===== src/rtl/p_narrow_pkg.sv =====
// Shared types and helpers for the p_narrow_tx width-down transmitter.
package p_narrow_pkg;

    typedef enum logic {
        IDLE = 1'b0,
        SEND = 1'b1
    } state_t;

    // A single-beat word still needs a 1-bit index so the counter has a port.
    function automatic int idx_width(input int ratio);
        return (ratio > 1) ? $clog2(ratio) : 1;
    endfunction

endpackage


===== src/rtl/p_narrow_tx_beat_cnt.sv =====
// Beat index counter: clears on load, counts up to MAX-1 and holds there.
module p_beat_cnt
    import p_narrow_pkg::*;
#(
    parameter int MAX = 4,
    localparam int CW = idx_width(MAX)
) (
    input  logic          clk,
    input  logic          rst_n,
    input  logic          clr,
    input  logic          inc,
    output logic [CW-1:0] cnt,
    output logic          at_max
);

    assign at_max = (cnt == CW'(MAX - 1));

    always_ff @(posedge clk or negedge rst_n) begin
        if (!rst_n) begin
            cnt <= '0;
        end else if (clr) begin
            cnt <= '0;
        end else if (inc && !at_max) begin
            cnt <= cnt + CW'(1);
        end
    end

endmodule


===== src/rtl/p_narrow_tx.sv =====
// Width-down transmitter: one WIDTH*RATIO word in, RATIO WIDTH-bit beats out.
// Define P_NARROW_TX_MSB_FIRST_EN to emit the most significant beat first.
//
// state | meaning
// IDLE  | no word held; in_ready=1, out_valid=0
// SEND  | presenting beat[idx] of the buffered word; out_last on idx==RATIO-1
module p_narrow_tx
    import p_narrow_pkg::*;
#(
    parameter int WIDTH = 4,
    parameter int RATIO = 4
) (
    input  logic                   clk,
    input  logic                   rst_n,
    input  logic                   in_valid,
    output logic                   in_ready,
    input  logic [WIDTH*RATIO-1:0] in_data,
    output logic                   out_valid,
    input  logic                   out_ready,
    output logic [WIDTH-1:0]       out_data,
    output logic                   out_last
);

    localparam int IW = idx_width(RATIO);

    generate
        if (WIDTH < 1 || RATIO < 1) begin : g_bad_param
            $error("p_narrow_tx: WIDTH and RATIO must both be >= 1");
        end
    endgenerate

    state_t                   state, state_nxt;
    logic [WIDTH*RATIO-1:0]   word_q;
    logic [IW-1:0]            idx;
    logic                     at_max;
    logic                     load;
    logic                     beat_done;
    logic [WIDTH-1:0]         beat;

    assign load      = in_valid && in_ready;
    assign out_valid = (state == SEND);
    assign beat_done = out_valid && out_ready;
    assign out_last  = out_valid && at_max;
    assign out_data  = out_valid ? beat : '0;

    p_beat_cnt #(
        .MAX (RATIO)
    ) u_beat_cnt (
        .clk    (clk),
        .rst_n  (rst_n),
        .clr    (load),
        .inc    (beat_done),
        .cnt    (idx),
        .at_max (at_max)
    );

    always_ff @(posedge clk or negedge rst_n) begin
        if (!rst_n) begin
            state  <= IDLE;
            word_q <= '0;
        end else begin
            state <= state_nxt;
            if (load) begin
                word_q <= in_data;
            end
        end
    end

    // in_ready is gated by rst_n so nothing is offered as accepted during reset.
    always_comb begin
        state_nxt = state;
        in_ready  = 1'b0;
        case (state)
            IDLE: begin
                in_ready = rst_n;
                if (in_valid) begin
                    state_nxt = SEND;
                end
            end
            SEND: begin
                in_ready = rst_n && out_ready && at_max;
                if (out_ready && at_max && !in_valid) begin
                    state_nxt = IDLE;
                end
            end
            default: state_nxt = IDLE;
        endcase
    end

    always_comb begin
        beat = '0;
        for (int k = 0; k < RATIO; k++) begin
            if (idx == IW'(k)) begin
`ifdef P_NARROW_TX_MSB_FIRST_EN
                beat = word_q[(RATIO-1-k)*WIDTH +: WIDTH];
`else
                beat = word_q[k*WIDTH +: WIDTH];
`endif
            end
        end
    end

endmodule


===== config.mk =====
export PLATFORM = asap7
export DESIGN_NAME = p_narrow_tx
export DESIGN_NICKNAME = d
export VERILOG_FILES = /design/src/rtl/p_narrow_pkg.sv /design/src/rtl/p_narrow_tx_beat_cnt.sv /design/src/rtl/p_narrow_tx.sv
export SDC_FILE = /design/constraint.sdc
export NUM_CORES = 1
export LEC_CHECK = 0
export ABC_AREA = 1
export BUFFER_PORTS_ARGS = -buffer_cell BUFx2_ASAP7_75t_R
export CAP_MARGIN = 5
export CORE_MARGIN = 2
export CORE_UTILIZATION = 56
export CORNER = BC
export CTS_CLUSTER_DIAMETER = 30
export DETAILED_ROUTE_END_ITERATION = 16
export HOLD_SLACK_MARGIN = 5.0
export PLACE_DENSITY = 0.81
export REMOVE_ABC_BUFFERS = 1
export SLEW_MARGIN = 20
export SYNTH_ARGS = -nofsm -noshare
export SYNTH_HDL_FRONTEND = slang
export SYNTH_SLANG_ARGS = --single-unit

===== constraint.sdc =====
# times in ps, capacitances in fF
create_clock -name clk -period 190 [get_ports clk]
set_input_delay 28.5 -clock clk [delete_from_list [all_inputs] [get_ports clk]]
set_output_delay 28.5 -clock clk [all_outputs]
set_load 1 [all_outputs]

==> results of run 1 <==
[metal layers]
layer | track usage, % | vias up
M1 | - | 518
M2 | 10.8 | 705
M3 | 9.61 | 76
M4 | 1.99 | 17
M5 | 1.98 | 0
M6 | 0 | 0
M7 | 0 | -
[worst reg2reg max path, stage by stage, from the launching register on]
cell and delay, ps:
DFFASRHQNx1 49, BUFx6f 19, NOR2x2 11, BUFx3 16, NAND2x2 7, AOI21x1 13
BUFx6f 18, BUFx6f 18, NAND3x1 9, NAND2x1 10
[kinds of logic after synthesis]
kind of cell | share of synthesized area, %
buffers and inverters | 10.1
and+or+nand+nor | 28.8
other | 0.232
AOI/OAI and AO/OA | 22.7
DFF | 38.2
[worst paths after layout]
path                                    end  cells past startpoint
worst max-delay path            out_data[2]                      6
worst min-delay path             word_q[13]                      3
worst max register to register   word_q[14]                      9
worst min register to register   word_q[12]                      3
max in group asynchronous         word_q[8]                      3
min in group asynchronous         word_q[2]                      3
[stage by stage]
step | instances | hold WS (ps)
after floorplan | 140 | 11.6
after global placement | 216 | 33.6
after detailed placement | 216 | 33.3
after CTS | 227 | 7.50
after global routing | 229 | 6.38
final | 229 | 8.03
[flip-flops by register name, indices dropped and copies added, names as in the netlist]
name / count
u_beat_cnt.cnt: 2
word_q: 16
out_valid: 1
[repair_timing]
item | in CTS | in global routing
setup endpoints to repair | 6 | 11
resized for setup | 10 | 2
gates cloned | 1 | 0
hold buffers | 2 | 0
pin swaps | 5 | 0
setup buffers | 4 | 2
endpoints found under the hold margin | 4 | 0
[layout by cell type, fill, tap and decap left out]
| master | synthesis | layout |
|---|---|---|
| AND3x1 | 1 | 1 |
| AOI221x1 | 4 | 4 |
| AOI21x1 | 5 | 5 |
| INVx1 | 21 | 21 |
| TIEHIx1 | 1 | 19 |
| AND2x2 | 2 | 1 |
| OAI21x1 | 17 | 17 |
| OA21x2 | 2 | 2 |
| BUFx6f | 3 | 6 |
| BUFx3 | 2 | 16 |
| NAND2x2 | 1 | 1 |
| DFFASRHQNx1 | 19 | 19 |
| NAND2x1 | 21 | 21 |
| NOR2x2 | 1 | 2 |
| NAND3x1 | 16 | 16 |
| AO21x1 | 6 | 6 |
| INVx5 | 1 | 1 |
| AOI211x1 | 1 | 1 |
| NOR2x1 | 2 | 1 |
| BUFx2 | 0 | 27 |
| AND2x4 | 0 | 1 |
| NAND3x2 | 1 | 1 |
[layout make-up]
type / count / area share, %
Tap cell: 40 / 4.80
Timing Repair Buffer: 45 / 16.3
Multi-Input combinational cell: 80 / 40.5
Clock buffer: 4 / 1.20
Sequential cell: 19 / 29.7
Tie cell: 19 / 3.42
Inverter: 22 / 4.20
[where the power goes]
group | switching (W) | leakage, nW | internal (W) | total (W)
clock | 0.0000471 | 0.174 | 0.0000282 | 0.0000753
sequential | 0.0000359 | 2.21 | 0.000253 | 0.000289
combinational | 0.000333 | 9.18 | 0.000279 | 0.000613
total | 0.000416 | 11.6 | 0.000561 | 0.000977
==> results by group, run 1 <==
Hold path
  • Hold Startpoint: in_data[13]
  • HP Class: in -> reg

Run status
  • Outcome: complete, but fails checks
  • Failing checks: setup timing

Clock tree
  • TritonCTS clock tree: built
  • Clock Pin Slew Worst Setup and Hold Paths: 24 ps
  • Total CTS buffers: 3
  • Clk buf depth: 2
  • Clock Latency Late Sink: 33 ps
  • Clock root buffer: BUFx2
  • Htree depth: 1
  • CTS Sinks: 19

Timing
  • Crit path time final: 197 ps
  • Fmax: 5060 MHz
  • RSZ-0062 raised after global routing: yes
  • Final-report max-slew violation count: 0
  • Final hold vios: 0
  • Max-slew headroom: 75.5%
  • Final setup viols: 5
  • TNS Setup: -29.5 ps
  • Slew @ Worst Pin: 78.5 ps
  • Clock Skew: 2.23 ps
  • Fin crit share: 104%
  • Setup ws final: -7.48 ps

Drt
  • First-pass detailed-route iteration total: 2
  • DR WL/cell: 1.63 um
  • DRC: 0
  • Total number of vias: 1,316
  • DRT iter0 DRCs: 29
  • ANT nets after route: 0
  • Final WL: 374 um
  • WL M4: 40 um
  • Via density: 5.75
  • M3 routed WL: 185 um
  • M2 WL: 133 um
  • Uppermost routed layer: M5

Critical path
  • CP Buf/Inv Count: 3
  • Crit-path most repeated cell: BUFx6f
  • CP cell instances: BUFx6f > NOR2x2 > BUFx6f > AO21x1 > AOI21x1 > BUFx3
  • Critical path class: reg -> out
  • CP Capture Type: output pin
  • Slowest cell on crit path: DFFASRHQNx1
  • Crit-path max FO: 5
  • Delay-heaviest family, CP: flip-flops
  • Worst R2R Setup Slack: 8 ps
  • Slowest stage delay, CP: 49 ps
  • Launch point of the critical path: u_beat_cnt.cnt[1]
  • CP Launch Type: register
  • CP Data Required Time: 162 ps
  • Reg-to-Reg Start: u_beat_cnt.cnt[1]
  • Worst Path Arrival: 169 ps

Floorplanning
  • Die height: 9.80 um
  • IO Pins: 27
  • Die X: 9.80 um
  • Standard-cell rows: 20
  • Full die area: 96.1 um^2
  • Core area: 30.9 um^2
  • Initial core utilization: 61.0%

Cells and area
  • Share of layout cells above drive strength 1: 30.7%
  • Reg area: 7.20 um^2
  • Fin area: 24.3 um^2
  • Final Util: 78.6%
  • Ant diodes: 0
  • Synth-to-layout area growth: 28.8%
  • Final-stage net count: 210
  • Multi-input gate area: 9.83 um^2
  • # fillers: 161

Yosys
  • Post-synth top area share: 38.2%
  • Cells after Synth: 128
  • Netlist cell types: 21
  • Async SR Flop Fraction: 100%
  • Top cells by area, synth: DFFASRHQNx1 (38%), NAND3x1 (14%), OAI21x1 (11%), NAND2x1 (9.7%), INVx1 (4.9%)
  • Synth Flop Type: DFFASRHQNx1
  • Syn_area_per_cell: 0.147 um^2
  • Seq/Total Area, Yosys: 38.2%
  • Post-synth top area cell: DFFASRHQNx1
  • Commonest cells in the netlist: INVx1 (21), NAND2x1 (21), DFFASRHQNx1 (19), OAI21x1 (17), NAND3x1 (16)
  • Synth warnings: 1
  • Yosys reg bits: 19
  • Cell area after synthesis: 18.9 um^2

Power and ir drop
  • P_leak: 11.6 nW
  • VDD IR max: 0.0237 V
  • Cell Pwr Density: 40,200 nW/um^2
  • Tot Pwr: 0.000977 W

Placement
  • Detailed Place HPWL: 289 um
  • Place WS: 18.4 ps
  • IO Port Bufs: 26
  • Gpl congestion: 0.506
  • Area after DPL: 22.8 um^2

Global routing
  • Overall Global Routing Usage: 5.00%
  • Largest net degree at the start of global routing: 19
  • Vias in the first global route: 1,288
  • Global-route wire length before repair: 625 um
  • Gr ovfl total: 0

Run
  • Max Cap Violations: 0
Note: power is estimated with default switching activity, not from simulation.
==> run 2: changes to the inputs <==
--- a/constraint.sdc
+++ b/constraint.sdc
@@ -4,2 +4,2 @@
 set_output_delay 28.5 -clock clk [all_outputs]
-set_load 1 [all_outputs]
+set_load 0.5 [all_outputs]
==> results by group, run 2 (synthesis results as in run 1) <==
Placement
  • Detailed Place HPWL: 290 um (was 289 um)
  • Gpl congestion: 0.497 (was 0.506)
  • Place WS: 13.9 ps (was 18.4 ps)
  • IO Port Bufs: 26 (unchanged)

Critical path
  • Launch point of the critical path: u_beat_cnt.cnt[1] (unchanged)
  • Worst r2r dst: word_q[2] (was word_q[14])
  • Critical path class: reg -> out (unchanged)
  • CP Launch Type: register (unchanged)
  • Critical Path Sink: in_ready (was out_data[2])
  • Crit-path max FO: 5 (unchanged)
  • Worst Path Arrival: 174 ps (was 169 ps)
  • CP Capture Type: output pin (unchanged)
  • Worst R2R Setup Slack: 9 ps (was 8 ps)
  • Reg-to-Reg Start: u_beat_cnt.cnt[0] (was u_beat_cnt.cnt[1])
  • CP Data Required Time: 162 ps (about the same)
  • Worst R2R Path Depth: 6 (was 9)

Cells and area
  • Share of layout cells above drive strength 1: 29.0% (was 30.7%)
  • Top reg by flops: word_q (unchanged)
  • Most common cell after layout, fill and taps aside: BUFx2 (unchanged)
  • Reg area: 7.20 um^2 (unchanged)
  • Commonest non-fill, non-tap cells in the layout: BUFx2 (28), INVx1 (21), NAND2x1 (21), DFFASRHQNx1 (19), TIEHIx1 (19) (was BUFx2 (27), INVx1 (21), NAND2x1 (21), DFFASRHQNx1 (19), TIEHIx1 (19))
  • Synth-to-layout area growth: 26.3% (was 28.8%)
  • # fillers: 167 (was 161)
  • Ant diodes: 0 (unchanged)
  • Max FFs per register: 16 (unchanged)
  • Final-stage net count: 207 (was 210)
  • Multi-input gate area: 9.71 um^2 (was 9.83 um^2)

Global routing
  • Overall Global Routing Usage: 4.86% (was 5.00%)
  • Global-route wire length before repair: 613 um (was 625 um)
  • Gr ovfl total: 0 (unchanged)
  • Vias in the first global route: 1,313 (was 1,288)
  • Largest net degree at the start of global routing: 19 (unchanged)

Drt
  • Total number of vias: 1,323 (was 1,316)
  • Via density: 5.85 (was 5.75)
  • Uppermost routed layer: M5 (unchanged)
  • M3 routed WL: 188 um (was 185 um)
  • Final WL: 371 um (was 374 um)
  • ANT nets after route: 0 (unchanged)
  • DR WL/cell: 1.64 um (was 1.63 um)
  • DRC: 0 (unchanged)
  • WL M4: 42 um (was 40 um)
  • First-pass detailed-route iteration total: 2 (unchanged)
  • DRT iter0 DRCs: 31 (was 29)
  • M2 WL: 120 um (was 133 um)

Timing
  • Fmax: 4940 MHz (was 5060 MHz)
  • Slew @ Worst Pin: 78.4 ps (was 78.5 ps)
  • RSZ-0062 raised after global routing: yes (unchanged)
  • Fin crit share: 106% (was 104%)
  • Setup ws final: -12.3 ps (was -7.48 ps)
  • Max-slew headroom: 75.5% (about the same)
  • Final hold vios: 0 (unchanged)
  • Final-report max-slew violation count: 0 (unchanged)
  • Crit path time final: 202 ps (was 197 ps)
  • Clock Skew: 2.53 ps (was 2.23 ps)
  • TNS Setup: -58.4 ps (was -29.5 ps)
  • Final setup viols: 6 (was 5)

Clock tree
  • Total CTS buffers: 3 (unchanged)
  • TritonCTS clock tree: built (unchanged)
  • Clock Latency Late Sink: 34 ps (was 33 ps)
  • Clk buf depth: 2 (unchanged)
  • Clock Pin Slew Worst Setup and Hold Paths: 26 ps (was 24 ps)
  • Htree depth: 1 (unchanged)
  • Clock root buffer: BUFx2 (unchanged)
  • CTS Sinks: 19 (unchanged)

Floorplanning
  • Die X: 9.80 um (unchanged)
  • IO Pins: 27 (unchanged)
  • Standard-cell rows: 20 (unchanged)
  • Core area: 30.9 um^2 (unchanged)
  • Full die area: 96.1 um^2 (unchanged)
  • Initial core utilization: 61.0% (unchanged)
  • Die height: 9.80 um (unchanged)

Run status
  • Outcome: complete, but fails checks (unchanged)
  • Failing checks: setup timing (unchanged)

Power and ir drop
  • VDD IR max: 0.0197 V (was 0.0237 V)
  • P_leak: 11.1 nW (was 11.6 nW)
  • Cell Pwr Density: 40,500 nW/um^2 (was 40,200 nW/um^2)

Hold path
  • HP Class: in -> reg (unchanged)

Run
  • Max Cap Violations: 0 (unchanged)
==> run 2: changes by cell type in the layout (fill, tap and decap cells not counted), sizes merged <==
cell,previous run,this run
BUF,49,46
==> run 2: layer usage <==
layer | up-vias | global-route usage [%]
M2 | 712 | 9.39
M5 | 0 | 2.24
M4 | 19 | 2.03
M7 | - | 0
M1 | 513 | -
M3 | 79 | 10.0
M6 | 0 | 0
==> run 2: where the power goes <==
part / internal, W / leakage, nW / total [W] / switching, W
registers: 0.000253 / 2.21 / 0.000292 / 0.0000390
logic: 0.000250 / 8.51 / 0.000564 / 0.000314
clock network: 0.0000570 / 0.359 / 0.000107 / 0.0000499
==> run 2: cell type report <==
class,instances,area share (%)
Inverter,22,4.29
Tap cell,40,4.90
Sequential cell,19,30.3
Tie cell,19,3.49
Timing Repair Buffer,42,14.4
Multi-Input combinational cell,80,40.8
Clock buffer,4,1.90
==> run 2: worst min-delay path by stage <==
stage | start | to | slack, ps | cells past startpoint
3_3_place_gp | rst_n | u_beat_cnt.cnt[1] | 33 | 1
3_5_place_dp | rst_n | u_beat_cnt.cnt[1] | 33 | 1
4_1_cts | in_data[11] | word_q[11] | 7 | 3
5_1_grt | in_data[11] | word_q[11] | 6 | 3
6_report | in_data[11] | word_q[11] | 7 | 3
2_1_floorplan | rst_n | out_valid | 12 | 0
==> run 2: stage by stage <==
step	power, W	instance area, um^2	hold WS (ps)	cells	util (%)
after detailed placement	0.000798	22.5	33.1	213	72.8
after CTS	0.000967	23.8	6.77	226	77.0
after global placement	0.000789	22.5	32.9	213	72.8
final	0.000963	23.8	6.89	226	77.0
after global routing	0.00100	23.8	5.81	226	77.0
after floorplan	0.000672	18.8	11.6	140	-
==> run 2: what timing repair did <==
action	in CTS	in global routing
hold endpoints to repair	9	0
gates resized for setup	4	0
setup endpoints to repair	6	6
pin swaps	4	0
setup buffers	6	0
hold buffers	3	0
gates cloned	0	0
==> run 2: worst max-delay path, stage by stage, from the launching register on <==
cell,delay [ps]
DFFASRHQNx1,58
NOR2x2,21
NAND2x2,10
AOI21x1,13
BUFx3,20
BUFx2,15
==> run 3: changes to the inputs <==
CORE_UTILIZATION = 50   (was 56)
PLACE_DENSITY = 0.77   (was 0.81)
REMOVE_ABC_BUFFERS = not set   (was 1)
clock period = 180 ps   (was 190 ps; I/O delays follow)
==> results by group, run 3 (synthesis results as in run 1) <==
Run status
  • Outcome: complete, but fails checks (unchanged)
  • Failing checks: setup timing (unchanged)

Critical path
  • Crit-path max FO: 5 (unchanged)
  • CP Data Required Time: 153 ps (was 162 ps)
  • CP cell instances: NOR2x2 > BUFx6f > AO21x1 > AOI21x1 > BUFx3 (was NOR2x2 > NAND2x2 > AOI21x1 > BUFx3 > BUFx2)
  • Slowest stage delay, CP: 60 ps (was 58 ps)
  • Worst Path Arrival: 172 ps (was 174 ps)
  • Delay-heaviest family, CP: flip-flops (unchanged)
  • CP Buf/Inv Count: 2 (unchanged)
  • CP Launch Type: register (unchanged)
  • Critical path class: reg -> out (unchanged)
  • CP Capture Type: output pin (unchanged)
  • Slowest cell on crit path: DFFASRHQNx1 (unchanged)

Timing
  • Final hold vios: 0 (unchanged)
  • Fin crit share: 110%
  • Final setup viols: 20 (was 6)
  • Final-report max-slew violation count: 0 (unchanged)
  • Crit path time final: 199 ps
  • Slew @ Worst Pin: 68.3 ps (was 78.4 ps)
  • TNS Setup: -150 ps (was -58.4 ps)
  • Max-slew headroom: 78.6% (was 75.5%)
  • Fmax: 5030 MHz
  • RSZ-0062 raised after global routing: yes (unchanged)
  • Fin Hold WS: 5.31 ps (was 6.89 ps)
  • Setup ws final: -18.7 ps (was -12.3 ps)
  • Clock Skew: 3.36 ps (was 2.53 ps)

Floorplanning
  • Die X: 10.1 um (was 9.80 um)
  • Die height: 10.1 um (was 9.80 um)
  • Full die area: 103 um^2 (was 96.1 um^2)
  • IO Pins: 27 (unchanged)
  • Initial core utilization: 52.5% (was 61.0%)
  • Standard-cell rows: 22 (was 20)
  • Core area: 35.9 um^2 (was 30.9 um^2)

Clock tree
  • Clk buf depth: 2 (unchanged)
  • Clock root buffer: BUFx2 (unchanged)
  • Total CTS buffers: 3 (unchanged)
  • Clock Latency Late Sink: 35 ps (was 34 ps)
  • Htree depth: 1 (unchanged)
  • Clock Pin Slew Worst Setup and Hold Paths: 27 ps (was 26 ps)
  • CTS Sinks: 19 (unchanged)
  • TritonCTS clock tree: built (unchanged)

Hold path
  • HP Class: in -> reg (unchanged)

Drt
  • DRC: 0 (unchanged)
  • DR WL/cell: 1.66 um (was 1.64 um)
  • ANT nets after route: 0 (unchanged)
  • Via density: 5.54 (was 5.85)
  • Final WL: 409 um (was 371 um)
  • DRT iter0 DRCs: 18 (was 31)
  • First-pass detailed-route iteration total: 2 (unchanged)
  • Total number of vias: 1,364 (was 1,323)

Cells and area
  • Layout Cells excl Fill: 246 (was 226)
  • Max FFs per register: 16 (unchanged)
  • Final-stage net count: 223 (was 207)
  • Most common cell after layout, fill and taps aside: BUFx2 (unchanged)
  • Commonest non-fill, non-tap cells in the layout: BUFx2 (33), NAND2x1 (21), INVx1 (20) (was BUFx2 (28), INVx1 (21), NAND2x1 (21), DFFASRHQNx1 (19), TIEHIx1 (19))
  • Final Util: 72.8% (was 77.0%)
  • Synth-to-layout area growth: 38.8% (was 26.3%)
  • Share of layout cells above drive strength 1: 36.6% (was 29.0%)
  • Ant diodes: 0 (unchanged)
  • Top reg by flops: word_q (unchanged)

Power and ir drop
  • Tot Pwr: 0.00111 W (was 0.000963 W)
  • P_leak: 13.4 nW (was 11.1 nW)
  • VDD IR max: 0.0102 V (was 0.0197 V)
  • Cell Pwr Density: 42,300 nW/um^2 (was 40,500 nW/um^2)

Placement
  • Gpl congestion: 0.497 (about the same)
  • IO Port Bufs: 26 (unchanged)
  • Cells after DPL: 220 (was 213)
  • Detailed Place HPWL: 305 um (was 290 um)

Global routing
  • Global-route wire length before repair: 627 um (was 613 um)
  • Vias in the first global route: 1,345 (was 1,313)
  • Overall Global Routing Usage: 4.84% (was 4.86%)
  • Largest net degree at the start of global routing: 19 (unchanged)
  • Gr ovfl total: 0 (unchanged)

Run
  • Max Cap Violations: 0 (unchanged)
[run 3: cell types whose count changed in the layout (fill, tap and decap cells not counted), sizes merged]
cell and delta:
BUF +16
[run 3: metrics by stage]
step	instance area, um^2	worst slack [ps]
detailed placement	22.9	14.7
global route	26.2	-24.6
CTS	24.2	-22.9
finish	26.2	-18.7
global placement	22.9	16.9
floorplan	19.6	8.73
[run 3: area by class of cell]
cell class / count / area (um^2)
clock buffer: 4 / 0.452
fill: 173 / 9.75
inverter: 22 / 1.04
multi-input combinational: 80 / 10.1
sequential: 19 / 7.20
tap: 44 / 1.28
tie: 19 / 0.831
timing repair buffer: 58 / 5.28
[run 3: routing by layer]
metal  GRT usage (%)  wire length (um)  up-vias
M1                 -                 -      542
M4              1.61                34       21
M5              2.28                29        0
M7                 0                 0        -
M3              9.95               213       74
M2              9.65               132      727
M6                 0                 0        0
[run 3: worst min-delay path: stages]
cell and delay, ps:
BUFx2 11, NAND3x1 11, NAND2x1 6
[run 3: path summary, 6_finish.rpt]
kind	startpoint	endpoint	slack (ps)	cells after the start
min	in_data[5]	word_q[5]	5	3
max	u_beat_cnt.cnt[1]	out_data[1]	-19	5
min in group asynchronous	rst_n	out_valid	8	3
min reg2reg	word_q[9]	word_q[9]	46	3
max in group asynchronous	rst_n	word_q[10]	153	3
max reg2reg	u_beat_cnt.cnt[1]	word_q[15]	-6	8
[run 3: report_power, final]
| part | leakage [nW] | switching [W] | total, W | internal [W] |
|---|---|---|---|---|
| registers | 2.21 | 0.0000397 | 0.000307 | 0.000268 |
| clock network | 0.359 | 0.0000533 | 0.000113 | 0.0000601 |
| logic | 10.8 | 0.000358 | 0.000688 | 0.000329 |
[run 3: repair_timing]
item | in CTS | in global routing
resized for setup | 12 | 11
setup buffers | 2 | 9
setup endpoints to repair | 6 | 19
hold buffers | 4 | 6
hold endpoints to repair | 22 | 6
pin swaps | 5 | 7
gates cloned | 1 | 0
